File: config.mk
export PLATFORM = ihp-sg13g2
export DESIGN_NAME = memdata_dma
export DESIGN_NICKNAME = d
export VERILOG_FILES = /design/src/rtl/memdata_pkg.sv /design/src/rtl/memdata_dma.sv
export SDC_FILE = /design/constraint.sdc
export NUM_CORES = 1
export LEC_CHECK = 0
export ABC_AREA = 1
export BUFFER_PORTS_ARGS = -buffer_cell sg13g2_buf_2
export CAP_MARGIN = 20
export CORE_MARGIN = 20
export CORE_UTILIZATION = 50
export CTS_CLUSTER_DIAMETER = 40
export CTS_CLUSTER_SIZE = 5
export DETAILED_ROUTE_END_ITERATION = 6
export PLACE_DENSITY = 0.79
export RECOVER_POWER = 25
export SLEW_MARGIN = 20
export SYNTH_ARGS = -nofsm -noshare
export SYNTH_HDL_FRONTEND = slang
export SYNTH_SLANG_ARGS = --single-unit
File: constraint.sdc
create_clock -name clk -period 1 [get_ports clk]
set_input_delay 0.1 -clock clk [delete_from_list [all_inputs] [get_ports clk]]
set_output_delay 0.1 -clock clk [all_outputs]
set_load 0.1 [all_outputs]
File: src/rtl/memdata_pkg.sv
// Shared definitions for the 8-bit data memory and its bus-master engine.
//   MEM_AW / MEM_DW / MEM_LW : default address, data and length widths
//   op_e    : command codes carried on memdata_dma.op
//   state_e : engine sequencing states
//   first_state() : state entered from IDLE for a freshly latched command
package memdata_pkg;

  localparam int MEM_AW = 12;
  localparam int MEM_DW = 8;
  localparam int MEM_LW = 12;

  typedef enum logic [1:0] {
    OP_READ  = 2'b00,
    OP_WRITE = 2'b01,
    OP_FILL  = 2'b10,
    OP_COPY  = 2'b11
  } op_e;

  typedef enum logic [1:0] {
    ST_IDLE = 2'b00,
    ST_RD   = 2'b01,
    ST_WR   = 2'b10,
    ST_DONE = 2'b11
  } state_e;

  // Block commands with a zero length skip straight to DONE without
  // touching memory; READ/WRITE ignore the length entirely.
  function automatic state_e first_state(input op_e op, input logic len_zero);
    state_e s;
    case (op)
      OP_READ:  s = ST_RD;
      OP_WRITE: s = ST_WR;
      OP_FILL:  s = len_zero ? ST_DONE : ST_WR;
      default:  s = len_zero ? ST_DONE : ST_RD;
    endcase
    return s;
  endfunction

endpackage

File: src/rtl/memdata_dma.sv
// Bus-master engine for the memdata port. Executes one command at a time
// (READ, WRITE, FILL, COPY), drives cs/we/oe, address and write data, and
// reports completion with a single-cycle done pulse.
//   clk, reset_n          : clock, async active-low reset
//   start, op, src, dst,
//   len, wdata            : command, latched when start is seen in IDLE
//   abort                 : cancel the running command after the current access
//   rdata                 : registered READ result
//   busy, done            : command in progress / completion pulse
//   mem_cs/we/oe, mem_dir,
//   mem_indata            : memory strobes, address, write data (Moore-decoded)
//   mem_outdata           : memory read data
module memdata_dma
  import memdata_pkg::*;
#(
  parameter int AW = MEM_AW,
  parameter int DW = MEM_DW,
  parameter int LW = MEM_LW
) (
  input  logic          clk,
  input  logic          reset_n,
  input  logic          start,
  input  logic [1:0]    op,
  input  logic [AW-1:0] src,
  input  logic [AW-1:0] dst,
  input  logic [LW-1:0] len,
  input  logic [DW-1:0] wdata,
  input  logic          abort,
  output logic [DW-1:0] rdata,
  output logic          busy,
  output logic          done,
  output logic          mem_cs,
  output logic          mem_we,
  output logic          mem_oe,
  output logic [AW-1:0] mem_dir,
  output logic [DW-1:0] mem_indata,
  input  logic [DW-1:0] mem_outdata
);

  state_e        state_q, state_d;
  op_e           op_q, op_d;
  logic [AW-1:0] src_q, src_d;     // source pointer
  logic [AW-1:0] dst_q, dst_d;     // destination pointer
  logic [LW-1:0] cnt_q, cnt_d;     // words still to write
  logic [DW-1:0] wdata_q, wdata_d; // WRITE value / FILL pattern
  logic [DW-1:0] buf_q, buf_d;     // COPY word in flight
  logic [DW-1:0] rdata_q, rdata_d;

  always_ff @(posedge clk or negedge reset_n) begin
    if (!reset_n) begin
      state_q <= ST_IDLE;
      op_q    <= OP_READ;
      src_q   <= '0;
      dst_q   <= '0;
      cnt_q   <= '0;
      wdata_q <= '0;
      buf_q   <= '0;
      rdata_q <= '0;
    end else begin
      state_q <= state_d;
      op_q    <= op_d;
      src_q   <= src_d;
      dst_q   <= dst_d;
      cnt_q   <= cnt_d;
      wdata_q <= wdata_d;
      buf_q   <= buf_d;
      rdata_q <= rdata_d;
    end
  end

  always_comb begin
    state_d = state_q;
    op_d    = op_q;
    src_d   = src_q;
    dst_d   = dst_q;
    cnt_d   = cnt_q;
    wdata_d = wdata_q;
    buf_d   = buf_q;
    rdata_d = rdata_q;

    case (state_q)
      ST_IDLE: begin
        if (start) begin
          op_d    = op_e'(op);
          src_d   = src;
          dst_d   = dst;
          cnt_d   = len;
          wdata_d = wdata;
          state_d = first_state(op_e'(op), len == '0);
        end
      end

      ST_RD: begin
        // The read of this cycle always lands, even when aborting.
        if (op_q == OP_READ) rdata_d = mem_outdata;
        else                 buf_d   = mem_outdata;
        if (abort)                 state_d = ST_IDLE;
        else if (op_q == OP_READ)  state_d = ST_DONE;
        else                       state_d = ST_WR;
      end

      ST_WR: begin
        // Both pointers advance together so COPY stays word-aligned;
        // AW-bit arithmetic gives the wrap at the top of memory.
        cnt_d = cnt_q - LW'(1);
        src_d = src_q + AW'(1);
        dst_d = dst_q + AW'(1);
        if (abort)                                  state_d = ST_IDLE;
        else if (op_q == OP_WRITE || cnt_q == LW'(1)) state_d = ST_DONE;
        else if (op_q == OP_COPY)                   state_d = ST_RD;
        else                                        state_d = ST_WR;
      end

      default: state_d = ST_IDLE; // ST_DONE
    endcase
  end

  // Port decode depends on registered state only; idle values are zero.
  always_comb begin
    mem_cs     = 1'b0;
    mem_we     = 1'b0;
    mem_oe     = 1'b0;
    mem_dir    = '0;
    mem_indata = '0;
    case (state_q)
      ST_RD: begin
        mem_cs  = 1'b1;
        mem_oe  = 1'b1;
        mem_dir = src_q;
      end
      ST_WR: begin
        mem_cs     = 1'b1;
        mem_we     = 1'b1;
        mem_dir    = dst_q;
        mem_indata = (op_q == OP_COPY) ? buf_q : wdata_q;
      end
      default: ;
    endcase
  end

  assign busy  = (state_q != ST_IDLE);
  assign done  = (state_q == ST_DONE);
  assign rdata = rdata_q;

endmodule

Word level (Yosys, flattened, before mapping)

Cells that the tools add are included.

Memories kept: 0
Bits in read-only memories: 0
Flip-flop bits (word level): 64
Word-level logic and storage cells: 55
Bits in writable memories: 0
Bits in latches: 0

Div/mod/pow operators: 0
Equality and inequality tests: 9
Add/subtract/negate cells: 3
Bitwise operators: 1
Shift-type cells: 0
Multiplexer cells: 22
Magnitude comparators: 0
Reductions and logical operators: 12
Multiply operators: 0

Operator list:

| kind                  | number |
|---|---|
| $pmux 12 s2           | 4 |
| $mux 12               | 3 |
| $add 12x1->12 const B | 2 |
| $mux 8                | 2 |
| $eq 12x1->1 const B   | 1 |
| $logic_not 12->1      | 1 |
| $mux 2                | 6 |
| $pmux 2 s3            | 2 |
| $sub 12x1->12 const B | 1 |
| $eq 2x2->1 const B    | 4 |
| $reduce_and 2->1      | 4 |
| $eq 2x1->1 const B    | 3 |
| $logic_not 2->1       | 3 |
| $mux 1                | 5 |
| $reduce_bool 2->1     | 2 |
| $ne 2x2->1 const B    | 1 |
| $reduce_or 2->1       | 1 |
| $logic_or 1x1->1      | 1 |
| $not 1->1             | 1 |

Logic depth before layout (Yosys ltp)

Gate-level depths: netlist (run 1).

Depth after elaboration: 5
Gate-level depth with buffers: 11
Depth with buffers taken out: 10

Worst setup path before layout (run 1)

Ideal clock, no wire load.

Kind: register to output
Start: register state_q[1]
End: output port mem_dir[0]
Slack: -882 ps
Required time: 900 ps
Arrival: 1782 ps
Stages on the path, launching flop included: 6
Path through: dfrbpq_1 > buf_8 > nor2_1 > buf_1 > inv_1 > o21ai_1

Longest elaborated chain between the ends: 2

RTL lines:

| what                                     | RTL line           | RTL |
|---|---|---|
| start: declaration                       | memdata_dma.sv:40  | `state_e state_q, state_d;` |
| start signal: assignment                 | memdata_dma.sv:60  | `state_q <= state_d;` |
| $eq 2x2->1 or $eq 2x1->1 (tied branches) | memdata_dma.sv:125 | `case (state_q)` |
| $pmux 12 s2 (*)                          | memdata_dma.sv:125 |  |
| end: declaration                         | memdata_dma.sv:35  | `output logic [AW-1:0] mem_dir,` |

Every way passes the cells marked *; elsewhere a longest branch is shown, timed or not.

Final worst setup path (run 1)

Start: register state_q[0]
End: output port mem_dir[4]

The elaborated chain is that of the path after synthesis.

==> results by group, run 1 <==
Status
  – Status: finished, violations left
  – Failing checks: max-fanout violations, negative setup slack

Drt
  – DRC errors left: 0
  – Remaining antenna violation count: 0
  – Metal3 WL: 9580 um
  – Wire per inst: 33.9 um
  – TritonRoute pass-1 iters: 5
  – WL Metal2: 11500 um
  – DRT Wirelength: 25700 um
  – Metal4 wire len: 4380 um
  – Via count: 5259
  – Vias per inst: 6.94
  – Initial DRC count: 785

Layout
  – Fin nets: 818
  – Seq. cell area: 3160 um2
  – Number of diodes: 0
  – Multi-input logic area: 3060 um2
  – Layout area overhead: 70.4%
  – Design area: 11200 um2
  – FILL cells: 284
  – Share of cells above drive strength 1: 33.6%

Global routing
  – Grt ovf: 0
  – Gr usage total: 12.3%
  – Number of global-route vias before repair: 4570
  – Initial antenna violation count: 0
  – Largest net degree at the start of global routing: 17
  – First-pass GRT wire length: 32500 um

Synthesis
  – Distinct cells, synth: 28
  – Post-Syn Instances: 477
  – Mean Syn Cell Area: 13.8 um2
  – Sequential fraction of the synthesis area: 47.7%
  – Post-synthesis cell area: 6570 um2
  – Synth warnings: 1
  – #FFs+latches synth: 64
  – Syn nets: 535

CTS
  – Root cell of the clock tree: buf_4
  – CTS tree: done
  – CTS sink cnt: 64
  – Clk Latency, worst-skew pair: 0.34 ns
  – Num CTS Buffers: 17
  – Clk slew on worst S/H paths: 0.03 ns
  – Clock Path Buffers: 2
  – H-tree lvl count: 4

Critical path
  – Buf+Inv Stages, Crit Path: 5
  – CP Class: flip-flop to primary output
  – Worst path cell trace: inv_4, buf_8, nor2_2, buf_8, inv_8, o21ai_1, buf_16
  – Critical path arrival: 1.30 ns
  – Startpoint Class: flip-flop
  – Crit-path max cell delay: 0.24 ns
  – Worst setup EP type: primary output
  – Worst Path Max Fanout: 5
  – Slowest cell on crit path: o21ai_1
  – CP most frequent cell: buf_8
  – Dominant delay contributor by cell family on the critical path: buffers and inverters
  – WP data required: 0.90 ns

Placement
  – Post-Place Worst Slack: -0.109 ns
  – Port Buf Inserts: 90
  – DP HPWL: 13100 um
  – Placed cell area: 9120 um2
  – Gpl congestion: 0.536

Worst hold path
  – HP Class: primary input to flip-flop

Timing
  – Final Max Slew Viols: 0
  – Slew @ Worst Pin: 0.290 ns
  – Minimum clock period: 1.40 ns
  – Final WS setup: -0.396 ns
  – Max-fanout violation count: 1
  – RSZ-0062 raised after global routing: true
  – Final Cycle Share: 140%
  – Final setup fails: 87
  – FMAX: 0.716 GHz
  – Final Skew: 0.00686 ns
  – Slew headroom: 88.5%
  – Fin. Hold Viols: 0

Power
  – Leakage power figure: 243 nW
  – Peak VDD IR: 31.7 mV
  – Power Dens Cells: 1780 nW/um2

Die
  – Initial core utilization: 52.5%
  – Die X: 155 um
  – Die Ht: 155 um
  – I/O pin count: 91
  – Tap cells: 0
  – Rows: 29
  – Die Area: 23900 um2
  – Floorplan core area: 12500 um2

Flow run
  – Max cap viols: 0
-- metal layers --
metal,part of all wire [%],vias up,GRT usage [%]
Metal1,-,2188,-
Metal2,45,2437,32.8
Metal3,37,600,16.4
Metal4,17,34,2.08
Metal5,0.81,-,0
-- metrics by stage --
stage                     total power [W]  setup TNS (ns)  hold slack [ns]  util [%]  cells
after floorplan                    0.0110          -11.02            0.197         -    477
after global placement             0.0148          -0.243            0.267      72.8    654
after detailed placement           0.0151           -2.87            0.271      72.8    654
after CTS                          0.0182           -7.29          0.00386      85.9    746
after global routing               0.0205          -20.35          0.00995      89.4    758
final                              0.0199          -15.06           0.0135      89.4    758
-- layout by cell type (no fill, tap or decap), drive strengths merged --
cell	count
a21o	3
a21oi	31
a221oi	1
a22oi	14
and2	1
and3	1
buf	269
dfrbpq	64
dlygate4sd3	36
inv	67
mux2	1
nand2	89
nand2b	12
nand3	20
nand3b	3
nand4	5
nor2	32
nor2b	5
nor3	10
nor4	2
o21ai	88
xnor2	4
-- cell families after synthesis --
group                     Yosys count  share of synthesized area [%]
and+or+nand+nor                   180                           22.4
AOI/OAI and AO/OA                 137                           19.5
muxes                               1                          0.276
DFF                                64                           47.7
xor gates and xnor gates            4                          0.884
buffers and inverters              91                           9.20
-- power breakdown --
part           total, W  internal (W)  switching [W]
Sequential      0.00594       0.00531       0.000635
Combinational    0.0120       0.00522        0.00674
Clock           0.00201       0.00121       0.000805
Total            0.0199        0.0117        0.00818
-- registers in the layout (all words and copies together) (netlist names) --
register and flops:
dst_q 12, buf_q 8, op_q 2, wdata_q 8, rdata 8, cnt_q 12, state_q 2, src_q 12
-- Yosys cell counts, drive strengths merged --
master / count / share of area, %
a21o: 3 / 0.58
a21oi: 31 / 4.3
a221oi: 1 / 0.22
a22oi: 14 / 2.3
and2: 1 / 0.14
and3: 1 / 0.19
buf: 24 / 3.6
dfrbpq: 64 / 48
inv: 67 / 5.6
mux2: 1 / 0.28
nand2: 89 / 9.9
nand2b: 12 / 1.7
nand3: 20 / 2.8
nand3b: 3 / 0.58
nand4: 5 / 0.83
nor2: 32 / 3.6
nor2b: 5 / 0.69
nor3: 10 / 1.6
nor4: 2 / 0.33
o21ai: 88 / 12
xnor2: 4 / 0.88
-- worst reg2reg max path, stage delays in order, from the launching register on --
cell,delay (ns)
dfrbpq_2,0.19
inv_4,0.04
nand2_2,0.09
buf_2,0.12
buf_8,0.08
nor2_2,0.06
nand2_2,0.07
nor3_2,0.14
nand4_1,0.18
o21ai_1,0.09
a21oi_1,0.10
-- timing repair --
action	CTS	global route
hold endpoints to repair	43	2
resized for setup	76	73
hold buffers	34	2
pin swaps	23	39
endpoints found under the setup margin	72	89
setup buffers	42	26
-- layout make-up --
cell class / count / area share, %
Sequential cell: 64 / 28.2
Timing Repair Buffer: 288 / 37.2
Multi-Input combinational cell: 322 / 27.4
Inverter: 67 / 3.74
Clock buffer: 17 / 3.50
-- final timing paths --
| check | startpoint | end | slack, ns | cells after the start |
|---|---|---|---|---|
| worst max-delay path | state_q[0]$_DFFE_PN0P_ | mem_dir[4] | -0.40 | 7 |
| worst min-delay path | len[10] | cnt_q[10]$_DFFE_PN0P_ | 0.01 | 3 |
| worst max register to register | state_q[0]$_DFFE_PN0P_ | src_q[7]$_DFFE_PN0P_ | -0.29 | 10 |
| worst min register to register | buf_q[7]$_DFFE_PN0P_ | buf_q[7]$_DFFE_PN0P_ | 0.30 | 2 |
| max in group asynchronous | reset_n | cnt_q[7]$_DFFE_PN0P_ | 0.41 | 3 |
| min in group asynchronous | reset_n | src_q[3]$_DFFE_PN0P_ | 0.14 | 1 |
Power figures use the tool's default switching activity.
==> inputs of run 2 (changes only) <==
--- a/config.mk
+++ b/config.mk
@@ -8,11 +8,12 @@
 export ABC_AREA = 1
 export BUFFER_PORTS_ARGS = -buffer_cell sg13g2_buf_2
 export CAP_MARGIN = 20
-export CORE_MARGIN = 20
+export CORE_MARGIN = 30
 export CORE_UTILIZATION = 50
 export CTS_CLUSTER_DIAMETER = 40
 export CTS_CLUSTER_SIZE = 5
 export DETAILED_ROUTE_END_ITERATION = 6
+export HOLD_SLACK_MARGIN = 0.05
 export PLACE_DENSITY = 0.79
 export RECOVER_POWER = 25
 export SLEW_MARGIN = 20
==> run 2 against run 1 <==
The run still ends with max-fanout violations, negative setup slack unresolved. Non-clock buffer count is 7 higher. Critical path type unchanged. Setup slack worse by 0.047 ns. Hold slack better by 0.087 ns. First-iteration DRC count is 22% lower. Sequential power is 0.8% higher. Count of clock-buffer cells in the layout stayed put. Critical endpoint unchanged. Clock skew is 0.00072 ns lower. Total power is 8.1% higher.
==> results by group, run 2 (synthesis results as in run 1) <==
Status
  – Status: finished, violations left
  – Failing checks: max-fanout violations, negative setup slack

Global routing
  – Number of global-route vias before repair: 4606 (+0.79%)
  – Largest net degree at the start of global routing: 17 (unchanged)
  – Gr usage total: 9.66% (-2.6 points)
  – First-pass GRT wire length: 33400 um (+2.9%)
  – Grt ovf: 0 (unchanged)
  – Initial antenna violation count: 0 (unchanged)

Die
  – Die Area: 30500 um2 (+28%)
  – Floorplan core area: 13000 um2 (+3.4%)
  – I/O pin count: 91 (unchanged)
  – Die X: 175 um (+13%)
  – Rows: 30 (+3.4%)
  – Initial core utilization: 50.7% (-1.7 points)
  – Die Ht: 175 um (+13%)
  – Tap cells: 0 (unchanged)

Power
  – Peak VDD IR: 39.9 mV (+26%)
  – P_int: 0.0128 W (+9.5%)
  – Power Dens Cells: 1780 nW/um2 (-0.17%)
  – Combinational fraction of design power: 62.9% (+2.8 points)
  – Switching share of power: 40.3% (-0.73 points)
  – Clk network pwr share: 9.3% (-0.8 points)
  – Flop pwr share: 27.8% (-2.0 points)
  – Net Sw Power: 0.00869 W (+6.2%)
  – Leakage power figure: 250 nW (+3.0%)

CTS
  – Num CTS Buffers: 17 (unchanged)
  – Root cell of the clock tree: buf_4
  – Clk Latency, worst-skew pair: 0.34 ns (about the same)
  – CTS sink cnt: 64 (unchanged)
  – CTS tree: done
  – Clock Path Buffers: 2 (unchanged)
  – H-tree lvl count: 4 (unchanged)
  – Clk slew on worst S/H paths: 0.03 ns (about the same)

Drt
  – Wire per inst: 38.3 um (+13%)
  – DRT Wirelength: 29300 um (+14%)
  – Initial DRC count: 611 (-22%)
  – Metal3 WL: 11000 um (+15%)
  – DRC errors left: 0 (unchanged)
  – Vias per inst: 7.12 (+2.6%)
  – Remaining antenna violation count: 0 (unchanged)
  – Metal4 wire len: 4830 um (+10%)
  – TritonRoute pass-1 iters: 5 (unchanged)
  – WL Metal2: 13400 um (+16%)
  – Via count: 5445 (+3.5%)

Timing
  – Final WS setup: -0.443 ns (-0.0467 ns)
  – FMAX: 0.693 GHz (-3.2%)
  – RSZ-0062 raised after global routing: true
  – Final Skew: 0.00614 ns (-0.000719 ns)
  – Hold Slack: 0.101 ns (+0.0870 ns)
  – Final Cycle Share: 144% (+4.7 points)
  – Fin. Hold Viols: 0 (unchanged)
  – Minimum clock period: 1.44 ns (+0.0467 ns)
  – Max-fanout violation count: 1 (unchanged)
  – Final Max Slew Viols: 0 (unchanged)
  – Slew @ Worst Pin: 0.342 ns (+0.0524 ns)
  – Slew headroom: 86.4% (-2.1 points)
  – Final setup fails: 87 (unchanged)

Critical path
  – Critical path arrival: 1.34 ns (+0.04 ns)
  – R2r setup slk: -0.41 ns (-0.12 ns)
  – Startpoint Class: flip-flop
  – R2R depth: 8 (-2)
  – Reg-to-Reg Start: src_q[4]$_DFFE_PN0P_
  – Worst r2r dst: src_q[11]$_DFFE_PN0P_
  – Worst path cell trace: inv_4, buf_2, nor2_2, buf_8, inv_8, o21ai_1, buf_16
  – Slowest cell on crit path: o21ai_1
  – WP data required: 0.90 ns (about the same)
  – Worst setup EP type: primary output
  – Worst Path Max Fanout: 5 (unchanged)
  – CP Launch Point: state_q[0]$_DFFE_PN0P_
  – Crit-path max cell delay: 0.28 ns (+0.04 ns)
  – CP endpoint: mem_dir[4]
  – CP Class: flip-flop to primary output

Placement
  – Gpl congestion: 0.546 (+1.9%)
  – Placed Cells: 650 (-0.61%)
  – Port Buf Inserts: 90 (unchanged)
  – Placed cell area: 9080 um2 (-0.40%)
  – DP HPWL: 14300 um (+9.0%)

Layout
  – Layout area overhead: 84.6%
  – Fin cells: 765 (+0.92%)
  – Design area: 12100 um2 (+8.3%)
  – Fin nets: 825 (+0.86%)
  – Most frequent cells in the layout: o21ai_1 (88), buf_2 (86), buf_1 (72)
  – Top flop regs: cnt_q x12, dst_q x12, src_q x12
  – Commonest non-fill, non-tap cell in the layout: o21ai_1
  – FILL cells: 204 (-28%)
  – Number of diodes: 0 (unchanged)
  – Seq. cell area: 3150 um2 (-0.17%)
  – Share of cells above drive strength 1: 37.0% (+3.4 points)
  – Multi-input logic area: 3130 um2 (+2.2%)

Flow run
  – Max cap viols: 0 (unchanged)

Worst hold path
  – HP Class: primary input to flip-flop
==> run 2: cell types whose count changed in the layout (fill, tap and decap cells not counted), moves of 8 or more <==
cell / previous run / this run
nand2_2: 19 / 36
buf_1: 96 / 72
nand2_1: 70 / 53
buf_16: 28 / 43
dlygate4sd3_1: 36 / 53
buf_2: 94 / 86
==> run 2: power by group through the flow <==
stage          clock, W  combinational, W  sequential, W
2_1_floorplan         0           0.00481        0.00621
3_3_place_gp          0           0.00903        0.00571
3_5_place_dp          0           0.00925        0.00576
4_1_cts         0.00193            0.0103        0.00577
5_1_grt         0.00209            0.0139        0.00606
6_report        0.00200            0.0135        0.00599
==> run 2: how the worst min path moves through the flow <==
stage                         from                endpoint  slack [ns]  cells past startpoint
after floorplan            reset_n    buf_q[0]$_DFFE_PN0P_        0.20                      0
after global placement    wdata[2]  wdata_q[2]$_DFFE_PN0P_        0.27                      3
after detailed placement  wdata[1]  wdata_q[1]$_DFFE_PN0P_        0.27                      3
after CTS                   dst[9]    dst_q[9]$_DFFE_PN0P_        0.05                      4
after global routing        src[8]    src_q[8]$_DFFE_PN0P_        0.09                      4
final                       src[8]    src_q[8]$_DFFE_PN0P_        0.10                      4
==> run 2: critical path: cells and delay by family (launching register included) <==
| kind | cells | cell delay, ns |
|---|---|---|
| buf+inv | 5 | 0.43 |
| compound gates | 1 | 0.28 |
| flops | 1 | 0.20 |
| simple gates | 1 | 0.09 |
==> run 2: what timing repair did <==
| item | 4_1_cts | 5_1_grt |
|---|---|---|
| hold buffers | 51 | 2 |
| pin swaps | 14 | 43 |
| endpoints found under the hold margin | 61 | 2 |
| gates resized for setup | 55 | 143 |
| gates cloned | 0 | 0 |
| setup endpoints to repair | 85 | 89 |
| setup buffers | 24 | 37 |
==> run 2: metal layers <==
| metal | GRT usage (%) | vias up | part of all wire [%] |
|---|---|---|---|
| Metal5 | 0 | - | 0.43 |
| Metal3 | 13.2 | 629 | 37 |
| Metal1 | - | 2211 | - |
| Metal4 | 1.42 | 24 | 16 |
| Metal2 | 25.6 | 2581 | 46 |
==> run 2: final cells by class <==
class | instances | share of cell area (%)
flip-flops and latches | 64 | 26.0
repair buffers | 295 | 41.3
clock buffers | 17 | 3.23
multi-input cells | 322 | 25.8
inverters | 67 | 3.63
==> run 2: metrics by stage <==
step	setup WS, ns	total power [W]	utilization (%)	TNS, ns
finish	-0.443	0.0215	93.6	-17.94
global route	-0.486	0.0221	93.6	-22.29
CTS	-0.324	0.0180	84.0	-12.32
detailed placement	-0.110	0.0150	70.1	-2.96
global placement	-0.0343	0.0147	70.1	-0.207
floorplan	-0.353	0.0110	-	-11.02
